### src/rtl/ndp_pkg.sv
`default_nettype none
// ============================================================================
// Module   : ndp_pkg
// Purpose  : Shared types and derived constants for the NDP AXI-Stream unpacker.
// Revision : 1.0
// ============================================================================
package ndp_pkg;

  localparam int NDP_WIDTH  = 16;
  localparam int NDP_ROWS   = 4;
  localparam int NDP_COLS   = 64;
  localparam int NDP_AXIS_W = 32;

  localparam int EPB        = NDP_AXIS_W / NDP_WIDTH;
  localparam int ACT_BEATS  = NDP_ROWS / EPB;
  localparam int WGT_BEATS  = NDP_COLS / EPB;
  localparam int BEAT_CNT_W = $clog2(WGT_BEATS);

  typedef enum logic [1:0] {
    S_ACT  = 2'd0,
    S_WGT  = 2'd1,
    S_HOLD = 2'd2
  } state_t;

  // A counter over a single beat still needs one bit.
  function automatic int cnt_width(input int beats);
    return (beats > 1) ? $clog2(beats) : 1;
  endfunction

endpackage
`default_nettype wire

### src/rtl/ndp_beat_collect.sv
`default_nettype none
// ============================================================================
// Module   : ndp_beat_collect
// Purpose  : Beat-indexed register bank; writes one stream beat per slot.
// Revision : 1.0
// ============================================================================
module ndp_beat_collect
  import ndp_pkg::*;
#(
  parameter int BEATS  = ACT_BEATS,
  parameter int AXIS_W = NDP_AXIS_W,
  parameter int CNT_W  = BEAT_CNT_W
) (
  input  logic                    clk,
  input  logic                    rst_n,
  input  logic                    i_we,
  input  logic [CNT_W-1:0]        i_idx,
  input  logic [AXIS_W-1:0]       i_data,
  output logic [BEATS*AXIS_W-1:0] o_vec
);

  generate
    for (genvar b = 0; b < BEATS; b++) begin : g_slot
      logic [AXIS_W-1:0] r_slot;

      always_ff @(posedge clk or negedge rst_n) begin
        if (!rst_n) begin
          r_slot <= '0;
        end else if (i_we && (i_idx == CNT_W'(b))) begin
          r_slot <= i_data;
        end
      end

      assign o_vec[b*AXIS_W +: AXIS_W] = r_slot;
    end
  endgenerate

endmodule
`default_nettype wire

### src/rtl/ndp_axis_unpacker.sv
`default_nettype none
// ============================================================================
// Module   : ndp_axis_unpacker
// Purpose  : Deserializes the AXI-Stream input into activation/weight vector
//            pairs for the systolic-array feeder. NDP_TLAST_CHECK_EN enables
//            early-tlast detection and the sticky proto_err output.
// Revision : 1.0
// ============================================================================
module ndp_axis_unpacker
  import ndp_pkg::*;
#(
  parameter int WIDTH  = NDP_WIDTH,
  parameter int ROWS   = NDP_ROWS,
  parameter int COLS   = NDP_COLS,
  parameter int AXIS_W = NDP_AXIS_W,
  parameter int K_W    = 16
) (
  input  logic                  axi_aclk,
  input  logic                  axi_aresetn,
  input  logic [AXIS_W-1:0]     s_axis_tdata,
  input  logic                  s_axis_tkeep,
  input  logic                  s_axis_tvalid,
  input  logic                  s_axis_tlast,
  output logic                  s_axis_tready,
  output logic [ROWS*WIDTH-1:0] act_vec,
  output logic [COLS*WIDTH-1:0] wgt_vec,
  output logic                  vec_valid,
  input  logic                  vec_ready,
  output logic [K_W-1:0]        vec_k,
  output logic                  vec_last
`ifdef NDP_TLAST_CHECK_EN
  ,
  output logic                  proto_err
`endif
);

  localparam int c_epb       = AXIS_W / WIDTH;
  localparam int c_act_beats = ROWS / c_epb;
  localparam int c_wgt_beats = COLS / c_epb;
  localparam int c_cnt_w     = cnt_width(c_wgt_beats);

  state_t             r_state;
  logic [c_cnt_w-1:0] r_beat_cnt;
  logic [K_W-1:0]     r_vec_k;
  logic               r_vec_valid;
  logic               r_vec_last;
  logic               r_tready;

  logic w_beat;
  logic w_last_act;
  logic w_last_wgt;
  logic w_abort;
  logic w_pair_done;
  logic w_act_we;
  logic w_wgt_we;
  logic w_unused_tkeep;

  // All beats are full, so tkeep carries no information.
  assign w_unused_tkeep = s_axis_tkeep;

  assign w_beat      = s_axis_tvalid && r_tready;
  assign w_last_act  = (r_beat_cnt == c_cnt_w'(c_act_beats - 1));
  assign w_last_wgt  = (r_beat_cnt == c_cnt_w'(c_wgt_beats - 1));
  assign w_pair_done = r_vec_valid && vec_ready;

`ifdef NDP_TLAST_CHECK_EN
  logic r_proto_err;
  assign w_abort   = w_beat && s_axis_tlast && !((r_state == S_WGT) && w_last_wgt);
  assign proto_err = r_proto_err;
`else
  assign w_abort = 1'b0;
`endif

  assign w_act_we = w_beat && (r_state == S_ACT) && !w_abort;
  assign w_wgt_we = w_beat && (r_state == S_WGT) && !w_abort;

  always_ff @(posedge axi_aclk or negedge axi_aresetn) begin
    if (!axi_aresetn) begin
      r_state     <= S_ACT;
      r_beat_cnt  <= '0;
      r_vec_k     <= '0;
      r_vec_valid <= 1'b0;
      r_vec_last  <= 1'b0;
      r_tready    <= 1'b0;
`ifdef NDP_TLAST_CHECK_EN
      r_proto_err <= 1'b0;
`endif
    end else begin
      case (r_state)
        S_ACT, S_WGT: begin
          r_tready <= 1'b1;
          if (w_abort) begin
            r_state    <= S_ACT;
            r_beat_cnt <= '0;
            r_vec_k    <= '0;
`ifdef NDP_TLAST_CHECK_EN
            r_proto_err <= 1'b1;
`endif
          end else if (w_beat) begin
            if (r_state == S_ACT) begin
              if (w_last_act) begin
                r_beat_cnt <= '0;
                r_state    <= S_WGT;
              end else begin
                r_beat_cnt <= r_beat_cnt + 1'b1;
              end
            end else if (w_last_wgt) begin
              r_beat_cnt  <= '0;
              r_vec_last  <= s_axis_tlast;
              r_vec_valid <= 1'b1;
              r_tready    <= 1'b0;
              r_state     <= S_HOLD;
            end else begin
              r_beat_cnt <= r_beat_cnt + 1'b1;
            end
          end
        end
        S_HOLD: begin
          r_tready <= w_pair_done;
          if (w_pair_done) begin
            r_vec_valid <= 1'b0;
            r_state     <= S_ACT;
            r_vec_k     <= r_vec_last ? '0 : r_vec_k + 1'b1;
          end
        end
        default: begin
          r_state  <= S_ACT;
          r_tready <= 1'b1;
        end
      endcase
    end
  end

  ndp_beat_collect #(
    .BEATS  (c_act_beats),
    .AXIS_W (AXIS_W),
    .CNT_W  (c_cnt_w)
  ) u_act_collect (
    .clk    (axi_aclk),
    .rst_n  (axi_aresetn),
    .i_we   (w_act_we),
    .i_idx  (r_beat_cnt),
    .i_data (s_axis_tdata),
    .o_vec  (act_vec)
  );

  ndp_beat_collect #(
    .BEATS  (c_wgt_beats),
    .AXIS_W (AXIS_W),
    .CNT_W  (c_cnt_w)
  ) u_wgt_collect (
    .clk    (axi_aclk),
    .rst_n  (axi_aresetn),
    .i_we   (w_wgt_we),
    .i_idx  (r_beat_cnt),
    .i_data (s_axis_tdata),
    .o_vec  (wgt_vec)
  );

  assign s_axis_tready = r_tready;
  assign vec_valid     = r_vec_valid;
  assign vec_k         = r_vec_k;
  assign vec_last      = r_vec_last;

endmodule
`default_nettype wire
### config.mk
export PLATFORM = asap7
export DESIGN_NAME = ndp_axis_unpacker
export DESIGN_NICKNAME = d
export VERILOG_FILES = /design/src/rtl/ndp_pkg.sv /design/src/rtl/ndp_beat_collect.sv /design/src/rtl/ndp_axis_unpacker.sv
export SDC_FILE = /design/constraint.sdc
export NUM_CORES = 1
export LEC_CHECK = 0
export BUFFER_PORTS_ARGS = -buffer_cell BUFx2_ASAP7_75t_R
export CAP_MARGIN = 20
export CORE_MARGIN = 1.5
export CORE_UTILIZATION = 56
export CORNER = BC
export DETAILED_ROUTE_END_ITERATION = 8
export PLACE_DENSITY = 0.87
export RECOVER_POWER = 25
export SYNTH_ARGS = -nofsm -noshare
export SYNTH_HDL_FRONTEND = slang
export SYNTH_SLANG_ARGS = --single-unit
### constraint.sdc
# times in ps, capacitances in fF
create_clock -name axi_aclk -period 310 [get_ports axi_aclk]
set_clock_uncertainty 20 [all_clocks]
set_input_delay 62 -clock axi_aclk [delete_from_list [all_inputs] [get_ports axi_aclk]]
set_output_delay 62 -clock axi_aclk [all_outputs]
set_load 5 [all_outputs]
==> results.ini, run 1 <==
[run_status]
status=finished, violations left
violations=max-capacitance violations, max-slew violations

[routing]
route.m4.wl_mm=4.989
remaining_drc_errors=0
postRouteAntennaNets=0
m2_length_mm=5.811
wire_per_inst_um=3.140
vias_per_cell=7.483
drt_wl_total_mm=23.46
wl_m3_mm=11.46
first_iter_violations=1876
drtPass1Iterations=4
num_vias=55910

[min_path]
min_to=u_wgt_collect.g_slot[9].r_slot[29]
hold_depth=2
min_from=s_axis_tdata[29]
worstHoldPathType=in -> reg

[placed_design]
portBuffers=1143
dp_slack_ps=18.46
dp_hpwl_mm=17.01
post_dp_cell_area_um2=846.9
gp_congestion=0.6149

[synthesis]
yosys_warnings=1
synth_adder_area_share_pct=0
synth_seq_cells=1114
synth_xor_area_share_pct=0.2239
yosysSeqAreaShare_pct=58.95
synth_compound_area_share_pct=13.90
syn_avg_cell_area_um2=0.1455
syn_area_um2=716.3
synth_cell_type_count=28
synth_comb_area_leader=simple AND/OR/NAND/NOR gates
synthCells=4922
synth-simple-area-share_pct=15.03

[floorplanning]
die_area_mm2=0.001503
fp.dieH_um=38.76
initial_core_util_pct=56.22
ios=1145
core_mm2=0.001274
die_x_um=38.76
row_count=132

[setup_path]
setup.worst_path.end_class=flip-flop
r2r-start=r_beat_cnt[2]
critPathLaunchType=flip-flop
path_class=reg -> reg
worstReg2RegEnd=vec_last
regToRegSetupSlack_ps=10
crit_required_ps=369
reg2reg_depth=7
critical_path_arrival_ps=359
cp_max_fo=48

[timing]
rsz0062_at_grt=no
timing.hold.ws_ps=8.315
fin_setup_tns_ps=0
relSlewSlack_pct=-19.38
fin_crit_ps=300.3
finalSetupViolations=0
tightestPinTransition_ps=382.0
timing.final.ws_setup_ps=9.695
hold_viol_final=0
period_share_pct=96.87
slew_violations=96
fmax_mhz=3330

[final_layout]
fin_util_pct=68.36
syn_to_final_growth_pct=21.59
fin_area_um2=871.0
finalNetCount=7133
n_antenna_cell=0
fillers=5637
drive_above_1_share_pct=23.91

[clocking]
cts_tree=done
clkSinkCount=1114
clk_latency_ps=84
clk_pin_slew_worst_paths_ps=19
numCtsBuffers=54
cts_buffer_depth=3
htreeDepth=2
root_buffer=BUFx8

[global_routing]
grt_max_degree=96
grt_pass1_wl_mm=32.83
groute.usage.overall_pct=18.01
grt_pass1_vias=48740
grt-ovfl-total=0

[pwr]
powerDensity_mw_per_mm2=25750
power.leakage_nw=505.1
vdd_ir_drop_max_mv=9.354

[flow_run]
maxCapViolCount=1

sequential cells by signal (all words and copies together) (netlist names):
signal / cells
r_state: 2
vec_last: 1
u_wgt_collect.g_slot.r_slot: 1024
s_axis_tready: 1
vec_k: 16
vec_valid: 1
r_beat_cnt: 5
u_act_collect.g_slot.r_slot: 64
worst max-delay path, cell delays in order, from the launching register on:
cell	delay, ps
DFFASRHQNx1	61
BUFx3	28
NOR2x1	39
AND3x2	32
BUFx6f	17
NOR2x1	17
AO21x1	19
BUFx2	14
final cells by class:
| class | instances | area, um2 | share of cell area [%] |
|---|---|---|---|
| Tie cell | 1114 | 48.73 | 5.595 |
| Clock buffer | 82 | 21.58 | 2.478 |
| Sequential cell | 1114 | 422.3 | 48.49 |
| Timing Repair Buffer | 1386 | 107.9 | 12.39 |
| Clock inverter | 19 | 2.449 | 0.2812 |
| Multi-Input combinational cell | 2307 | 209.4 | 24.04 |
| Inverter | 1118 | 48.96 | 5.621 |
| Tap cell | 331 | 9.652 | 1.108 |
report_power, final:
group	internal [mW]	switching, mW
Sequential	7.60	1.29
Combinational	3.62	5.99
Clock	2.00	1.93
Total	13.2	9.21
cell usage in the layout, fill, tap and decap left out, drive strengths merged:
cell       Yosys  final
AO21        1001   1001
OAI21          7      7
TIEHI          1   1114
INV         1118   1134
AND3          20     20
DFFASRHQN   1114   1114
OA21          96     96
NOR2         813    813
OA211          1      1
OR5            6      6
OR4            9      9
XNOR2         10     10
OR2            4      4
NAND2        100    100
AND4         198    198
AND5           3      3
OR3           19     19
CKINVDC        0      3
AND2          17     17
AO22           3      3
BUF          382   1468
how the worst max path moves through the flow:
stage	to	startpoint	cells past startpoint	slack, ps
floorplan	vec_k[9]	vec_k[0]	6	71
detailed placement	u_wgt_collect.g_slot[31].r_slot[28]	s_axis_tvalid	7	18
CTS	vec_last	r_beat_cnt[4]	8	16
global route	vec_last	r_beat_cnt[2]	7	0.4
finish	vec_last	r_beat_cnt[2]	7	10
global placement	vec_valid	s_axis_tvalid	6	20
Yosys cell counts, drive strengths merged:
master	instances	area share, %
NAND2	100	1.2
OR3	19	0.23
AO22	3	0.055
OR2	4	0.049
OA21	96	1.4
OR5	6	0.098
INV	1118	6.8
OA211	1	0.016
AND3	20	0.24
TIEHI	1	0.0061
OR4	9	0.13
AND4	198	2.8
NOR2	813	9.9
AO21	1001	12
BUF	382	5.0
AND2	17	0.21
XNOR2	10	0.22
DFFASRHQN	1114	59
AND5	3	0.098
OAI21	7	0.11
per-stage QoR:
stage	power (mW)	instances
2_1_floorplan	15.46	6035
3_3_place_gp	18.38	7344
3_5_place_dp	18.50	7344
4_1_cts	22.32	7470
5_1_grt	22.84	7471
6_report	22.43	7471
logic make-up (layout without fill, tap and decap cells):
kind of cell           after synthesis  after routing
AND/OR/NAND/NOR                   1189           1189
other                                1           1114
XOR/XNOR                            10             10
AO/OA/AOI/OAI                     1108           1108
flip-flops                        1114           1114
buffers and inverters             1500           2605
per-layer routing:
| metal | vias to the layer above | track usage, % | part of all wire [%] |
|---|---|---|---|
| M7 | - | 0 | 0 |
| M5 | 28 | 5.036 | 5.0 |
| M6 | 4 | 0 | 0.098 |
| M3 | 7121 | 37.09 | 49 |
| M1 | 18130 | - | - |
| M4 | 1089 | 8.891 | 21 |
| M2 | 29530 | 37.94 | 25 |
what timing repair did:
item | 4_1_cts | 5_1_grt
gates resized for setup | 0 | 1
hold buffers | 25 | 1
endpoints found under the hold margin | 84 | 1
setup buffers | 0 | 0
endpoints found under the setup margin | 0 | 1
(Power assumes the default switching activity.)
==> run 2, diff against run 1 <==
CORE_ASPECT_RATIO = 2   (was not set)
SYNTH_HIERARCHICAL = 1   (was not set)
SYNTH_MINIMUM_KEEP_SIZE = 0   (was not set)
==> run 2 against run 1 <==
Largest power group unchanged. Sequential power decreased by 9.9%. Global-route usage is 0.66 points lower. Critical endpoint is now u_wgt_collect/g_slot[25].r_slot[12]. Sequential cell count is the same. Area after synthesis grew 0.60%. Utilization is 0.68 points higher. The flow now finishes without violations. Final cell count rose by 1.8%. Maximum frequency about the same. Combinational power down 16%. First-iteration DRC count is 11% lower. Synthesized cell count increased by 0.33%. Via count is 0.19% lower.
==> results.ini, run 2 <==
[routing]
wire_per_inst_um=3.023
remaining_drc_errors=0
num_vias=55800
vias_per_cell=7.335
drtPass1Iterations=7
postRouteAntennaNets=0
drt_wl_total_mm=23.00
first_iter_violations=1662

[synthesis]
async_reset_ff_share_pct=100.0
synth.most_common_cell=INVx1
synth.area.top_cells=DFFASRHQNx1 59%, OA21x2 8.7%, NAND2x1 7.5%, INVx1 6.8%, AO21x1 6.0%
yosys_most_used_dff=DFFASRHQNx1
synth_cell_type_count=29
yosysSeqAreaShare_pct=58.60
synthCells=4938
syn_avg_cell_area_um2=0.1459
synth_common_cells=1126 x INVx1, 1114 x DFFASRHQNx1, 619 x NAND2x1, 612 x OA21x2, 492 x AO21x1
syn_area_um2=720.6
synth_top_area_share_pct=58.60
synth_seq_cells=1114
yosysTopAreaCell=DFFASRHQNx1
yosys_warnings=34

[placed_design]
dp_hpwl_mm=16.79
gp_congestion=0.6247
dp_slack_ps=12.95
post_dp_cell_area_um2=856.1
portBuffers=1143

[clocking]
clkSinkCount=1114
htreeDepth=2
clk_pin_slew_worst_paths_ps=19
numCtsBuffers=47
root_buffer=BUFx16f
cts_tree=done
cts_buffer_depth=3
clk_latency_ps=73
cts_setup_buffers=0

[floorplanning]
initial_core_util_pct=56.35
row_count=187
fp.dieH_um=53.73
core_mm2=0.001279
die_x_um=28.37
die_area_mm2=0.001524
ios=1145

[timing]
finalSetupViolations=0
slew_violations=0
fin_crit_ps=300.3
fin_setup_tns_ps=0
relSlewSlack_pct=17.96
period_share_pct=96.87
tightestPinTransition_ps=262.5
timing.final.ws_setup_ps=9.698
fmax_mhz=3330
hold_viol_final=0
rsz0062_at_grt=no

[min_path]
hold_depth=4
min_from=s_axis_tvalid
worstHoldPathType=in -> reg
min_to=r_state[0]

[setup_path]
r2r-start=s_axis_tready
path_class=reg -> reg
cp_max_fo=33
reg2reg_depth=8
critPathLaunchType=flip-flop
setup.worst_path.end_class=flip-flop
critical_path_arrival_ps=338
regToRegSetupSlack_ps=10
crit_required_ps=348
worstReg2RegEnd=u_wgt_collect/g_slot[25].r_slot[12]

[final_layout]
fillers=5692
top_register=u_wgt_collect/g_slot.r_slot
final_common_cell=BUFx2
syn_to_final_growth_pct=22.51
largest_reg_flops=1024
finalNetCount=7140
n_antenna_cell=0
final_cell_mix=1191 x BUFx2, 1126 x INVx1, 1114 x DFFASRHQNx1, 1114 x TIEHIx1, 619 x NAND2x1
fin_area_um2=882.8
drive_above_1_share_pct=29.78

[global_routing]
grt_pass1_vias=47870
grt_max_degree=74
grt-ovfl-total=0
groute.usage.overall_pct=17.35
grt_pass1_wl_mm=32.12

[pwr]
power.leakage_nw=546.7
powerDensity_mw_per_mm2=23140
vdd_ir_drop_max_mv=9.506

[flow_run]
maxCapViolCount=0

[run_status]
status=finished, final reports clean

## run 2: cell types whose count changed after synthesis, sizes merged, moves of 8 or more
cell,change
AND3,+180
AND4,-190
AND5,+11
AO21,-509
BUF,-18
INV,+10
NAND2,+520
NOR2,-514
OA21,+516
OR3,-11
OR4,+8
OR5,+14
## run 2: per-stage QoR
stage	instances	hold slack, ps	util (%)	total power [mW]
finish	7607	10.48	69.04	20.43
global route	7607	4.460	69.04	20.81
CTS	7607	0.4152	69.14	20.33
detailed placement	7509	27.70	66.95	16.11
global placement	7509	27.75	66.95	16.00
floorplan	6049	25.10	-	13.62
## run 2: timing repair
action | 4_1_cts | 5_1_grt
resized for setup | 0 | 0
endpoints found under the hold margin | 72 | 0
endpoints found under the setup margin | 0 | 0
hold buffers | 12 | 0
## run 2: critical path, cell delays in order (launching register included)
cell and delay (ps):
DFFASRHQNx1 50, INVx1 15, AND3x1 22, AND2x2 26, NAND2x2 16, OR5x2 52, BUFx6f 24, NAND2x1 19
OA21x2 18
## run 2: kinds of logic (layout without fill, tap and decap cells)
group | after synthesis | count (layout) | share of synthesized area (%)
buf+inv | 1492 | 2582 | 11.52
flops | 1114 | 1114 | 58.60
xor+xnor | 3 | 3 | 0.06677
other cells | 3 | 1114 | 0.01821
simple gates | 1209 | 1209 | 14.89
compound gates | 1117 | 1117 | 14.90
## run 2: power by group
group	switching, mW	leakage (nW)	internal (mW)
combinational	5.01	382	3.10
clock	1.88	26.7	2.44
sequential	1.02	138	7.00
## run 2: worst max path at each step
stage	end	cells past startpoint	startpoint	slack [ps]
after floorplan	u_wgt_collect/g_slot[21].r_slot[10]	10	s_axis_tready	17
after global placement	u_wgt_collect/g_slot[22].r_slot[18]	8	s_axis_tvalid	16
after detailed placement	u_wgt_collect/g_slot[22].r_slot[3]	8	s_axis_tvalid	13
after CTS	u_wgt_collect/g_slot[26].r_slot[17]	8	s_axis_tready	21
after global routing	u_wgt_collect/g_slot[22].r_slot[5]	8	s_axis_tready	6
final	u_wgt_collect/g_slot[25].r_slot[12]	8	s_axis_tready	10
## run 2: cell type report
cell class,count,area [um2],area share [%]
clock buffers,73,25.08,2.841
clock inverters,13,1.968,0.2229
inverters,1128,49.37,5.592
multi-input cells,2329,216.1,24.47
flip-flops and latches,1114,422.3,47.83
well taps,468,13.65,1.546
tie cells,1114,48.73,5.519
repair buffers,1368,105.7,11.97
## run 2: layer usage
| layer | track usage (%) | up-vias | wire length [um] |
|---|---|---|---|
| M4 | 8.815 | 783 | 4697 |
| M5 | 3.930 | 10 | 898 |
| M2 | 37.72 | 29950 | 6241 |
| M3 | 35.25 | 6994 | 11150 |
| M1 | - | 18060 | - |
| M7 | 0.05394 | - | 9 |
| M6 | 0 | 4 | 2 |
==> run 3, diff against run 2 <==
SETUP_SLACK_MARGIN = 50.0   (was not set)
==> run 3 against run 2 <==
Non-clock buffer count up 293. Worst setup slack improved by 16 ps. Register-to-register slack better by 16 ps. Critical path type unchanged. Largest cell class unchanged. Via count grew 9.2%. The run now ends with max-capacitance violations, max-slew violations unresolved. Die area is the same. Design area increased by 8.0%. Sequential cell count is the same. Utilization rose by 5.5 points. Sequential share of layout area shrank 3.5 points. Combinational power up 6.8%. Largest power group unchanged.
==> results.ini, run 3 (synthesized netlist as in run 2, its figures left out) <==
[floorplanning]
core_mm2=0.001279
initial_core_util_pct=56.35
die_area_mm2=0.001524
row_count=187
fp.dieH_um=53.73
ios=1145
die_x_um=28.37

[clocking]
clk_pin_slew_worst_paths_ps=22
cts_tree=done
cts_buffer_depth=3
clk_latency_ps=75
clkSinkCount=1114
htreeDepth=2
numCtsBuffers=47
root_buffer=BUFx16f

[final_layout]
final_cell_mix=1205 x BUFx2, 1115 x INVx1, 1114 x DFFASRHQNx1, 1114 x TIEHIx1, 612 x OA21x2
top_register=u_wgt_collect/g_slot.r_slot
n_antenna_cell=0
finalNetCount=7435
drive_above_1_share_pct=37.18
largest_reg_flops=1024
fillers=4550
syn_to_final_growth_pct=32.26
final_common_cell=BUFx2

[placed_design]
portBuffers=1143
dp_slack_ps=3.248
gp_congestion=0.6253
dp_hpwl_mm=17.51

[routing]
drt_wl_total_mm=27.53
vias_per_cell=7.711
first_iter_violations=2128
wire_per_inst_um=3.483
num_vias=60940
m2_length_mm=6.463
drtPass1Iterations=5
wl_m3_mm=13.48
route.m4.wl_mm=5.933
postRouteAntennaNets=0
remaining_drc_errors=0

[setup_path]
setup.worst_path.end_class=flip-flop
max_stage_delay_ps=52
path_class=reg -> reg
path_cells=INVx2 > AND3x4 > AND2x4 > INVx4 > OR5x2 > BUFx3 > BUFx6f > NAND2x1 > OA21x2
cp_max_fo=9
critPathLaunchType=flip-flop
cpMaxStageDelayCell=OR5x2
path_buf_inv=4
critical_path_arrival_ps=319
critical_path.top_delay_family=simple AND/OR/NAND/NOR gates
crit_required_ps=345

[global_routing]
grt-ovfl-total=0
grt_pass1_wl_mm=33.94
grt_pass1_vias=49180
grt_max_degree=95
groute.usage.overall_pct=18.59

[timing]
tightestPinTransition_ps=464.8
period_share_pct=91.61
fin_setup_tns_ps=0
slew_violations=95
rsz0062_at_grt=yes
finalSetupViolations=0
hold_viol_final=0
relSlewSlack_pct=-45.25
fmax_mhz=3521
fin_crit_ps=284.0
timing.final.ws_setup_ps=26.00

[pwr]
powerDensity_mw_per_mm2=22260
power.leakage_nw=672.6
vdd_ir_drop_max_mv=11.42

[min_path]
worstHoldPathType=in -> reg

[run_status]
violations=max-capacitance violations, max-slew violations
status=finished, violations left

[flow_run]
maxCapViolCount=1

## run 3: cell types whose count changed in the layout (fill, tap and decap cells not counted), sizes merged
| cell | previous run | this run |
|---|---|---|
| BUF | 1441 | 1737 |
| CKINVDC | 3 | 1 |
| AND3 | 200 | 201 |
| NAND2 | 620 | 621 |
## run 3: cell type report
type	count	area [um2]	area share, %
Clock buffer	76	25.66	2.692
Timing Repair Buffer	1661	155.6	16.32
Inverter	1128	49.62	5.206
Tie cell	1114	48.73	5.113
Multi-Input combinational cell	2331	236.3	24.79
Clock inverter	11	1.268	0.1331
Tap cell	468	13.65	1.432
Sequential cell	1114	422.3	44.31
## run 3: timing repair
| action | 4_1_cts | 5_1_grt |
|---|---|---|
| hold buffers | 13 | 0 |
| setup endpoints to repair | 1028 | 727 |
| cloned | 19 | 96 |
| gates resized for setup | 129 | 597 |
| setup buffers | 55 | 120 |
| pin swaps | 18 | 42 |
| hold endpoints to repair | 110 | 0 |
## run 3: through the flow
step	hold WS (ps)	power [mW]	utilization, %	area (um2)	instances
after floorplan	25.10	13.67	-	776.0	6049
after global placement	27.77	16.06	67.24	859.8	7513
after detailed placement	27.53	16.16	67.24	859.8	7513
after CTS	0.04001	20.54	70.44	900.8	7687
after global routing	4.086	21.52	74.53	953.1	7903
final	5.987	21.22	74.53	953.1	7903
## run 3: path summary, 6_finish.rpt
check / start / to / slack [ps] / cells after the start
min in group asynchronous: axi_aresetn / u_wgt_collect/g_slot[5].r_slot[1] / 29 / 4
worst min register to register: vec_last / vec_k[4] / 25 / 1
worst max register to register: s_axis_tready / u_wgt_collect/g_slot[13].r_slot[11] / 26 / 9
max in group asynchronous: axi_aresetn / u_wgt_collect/g_slot[26].r_slot[27] / 53 / 6
worst min-delay path: s_axis_tdata[25] / u_act_collect/g_slot[0].r_slot[25] / 6 / 2
worst max-delay path: s_axis_tready / u_wgt_collect/g_slot[13].r_slot[11] / 26 / 9
## run 3: power by group
group          internal (mW)  switching (mW)  total [mW]
Sequential              7.00            1.19        8.19
Combinational           3.42            5.23        8.65
Clock                   2.48            1.90        4.38
## run 3: layer usage
metal | track usage [%] | share of wire (%) | vias up
M1 | - | - | 18650
M5 | 4.972 | 5.5 | 55
M4 | 9.919 | 22 | 1151
M2 | 38.78 | 23 | 31940
M6 | 0.02051 | 0.16 | 24
M7 | 0.4711 | 0.34 | -
M3 | 37.89 | 49 | 9122
## run 3: worst register-to-register path, stage by stage, from the launching register on
cell and delay [ps]:
DFFASRHQNx1 47, INVx2 11, AND3x4 23, AND2x4 21, INVx4 14, OR5x2 53, BUFx3 29, BUFx6f 16
NAND2x1 12, OA21x2 19
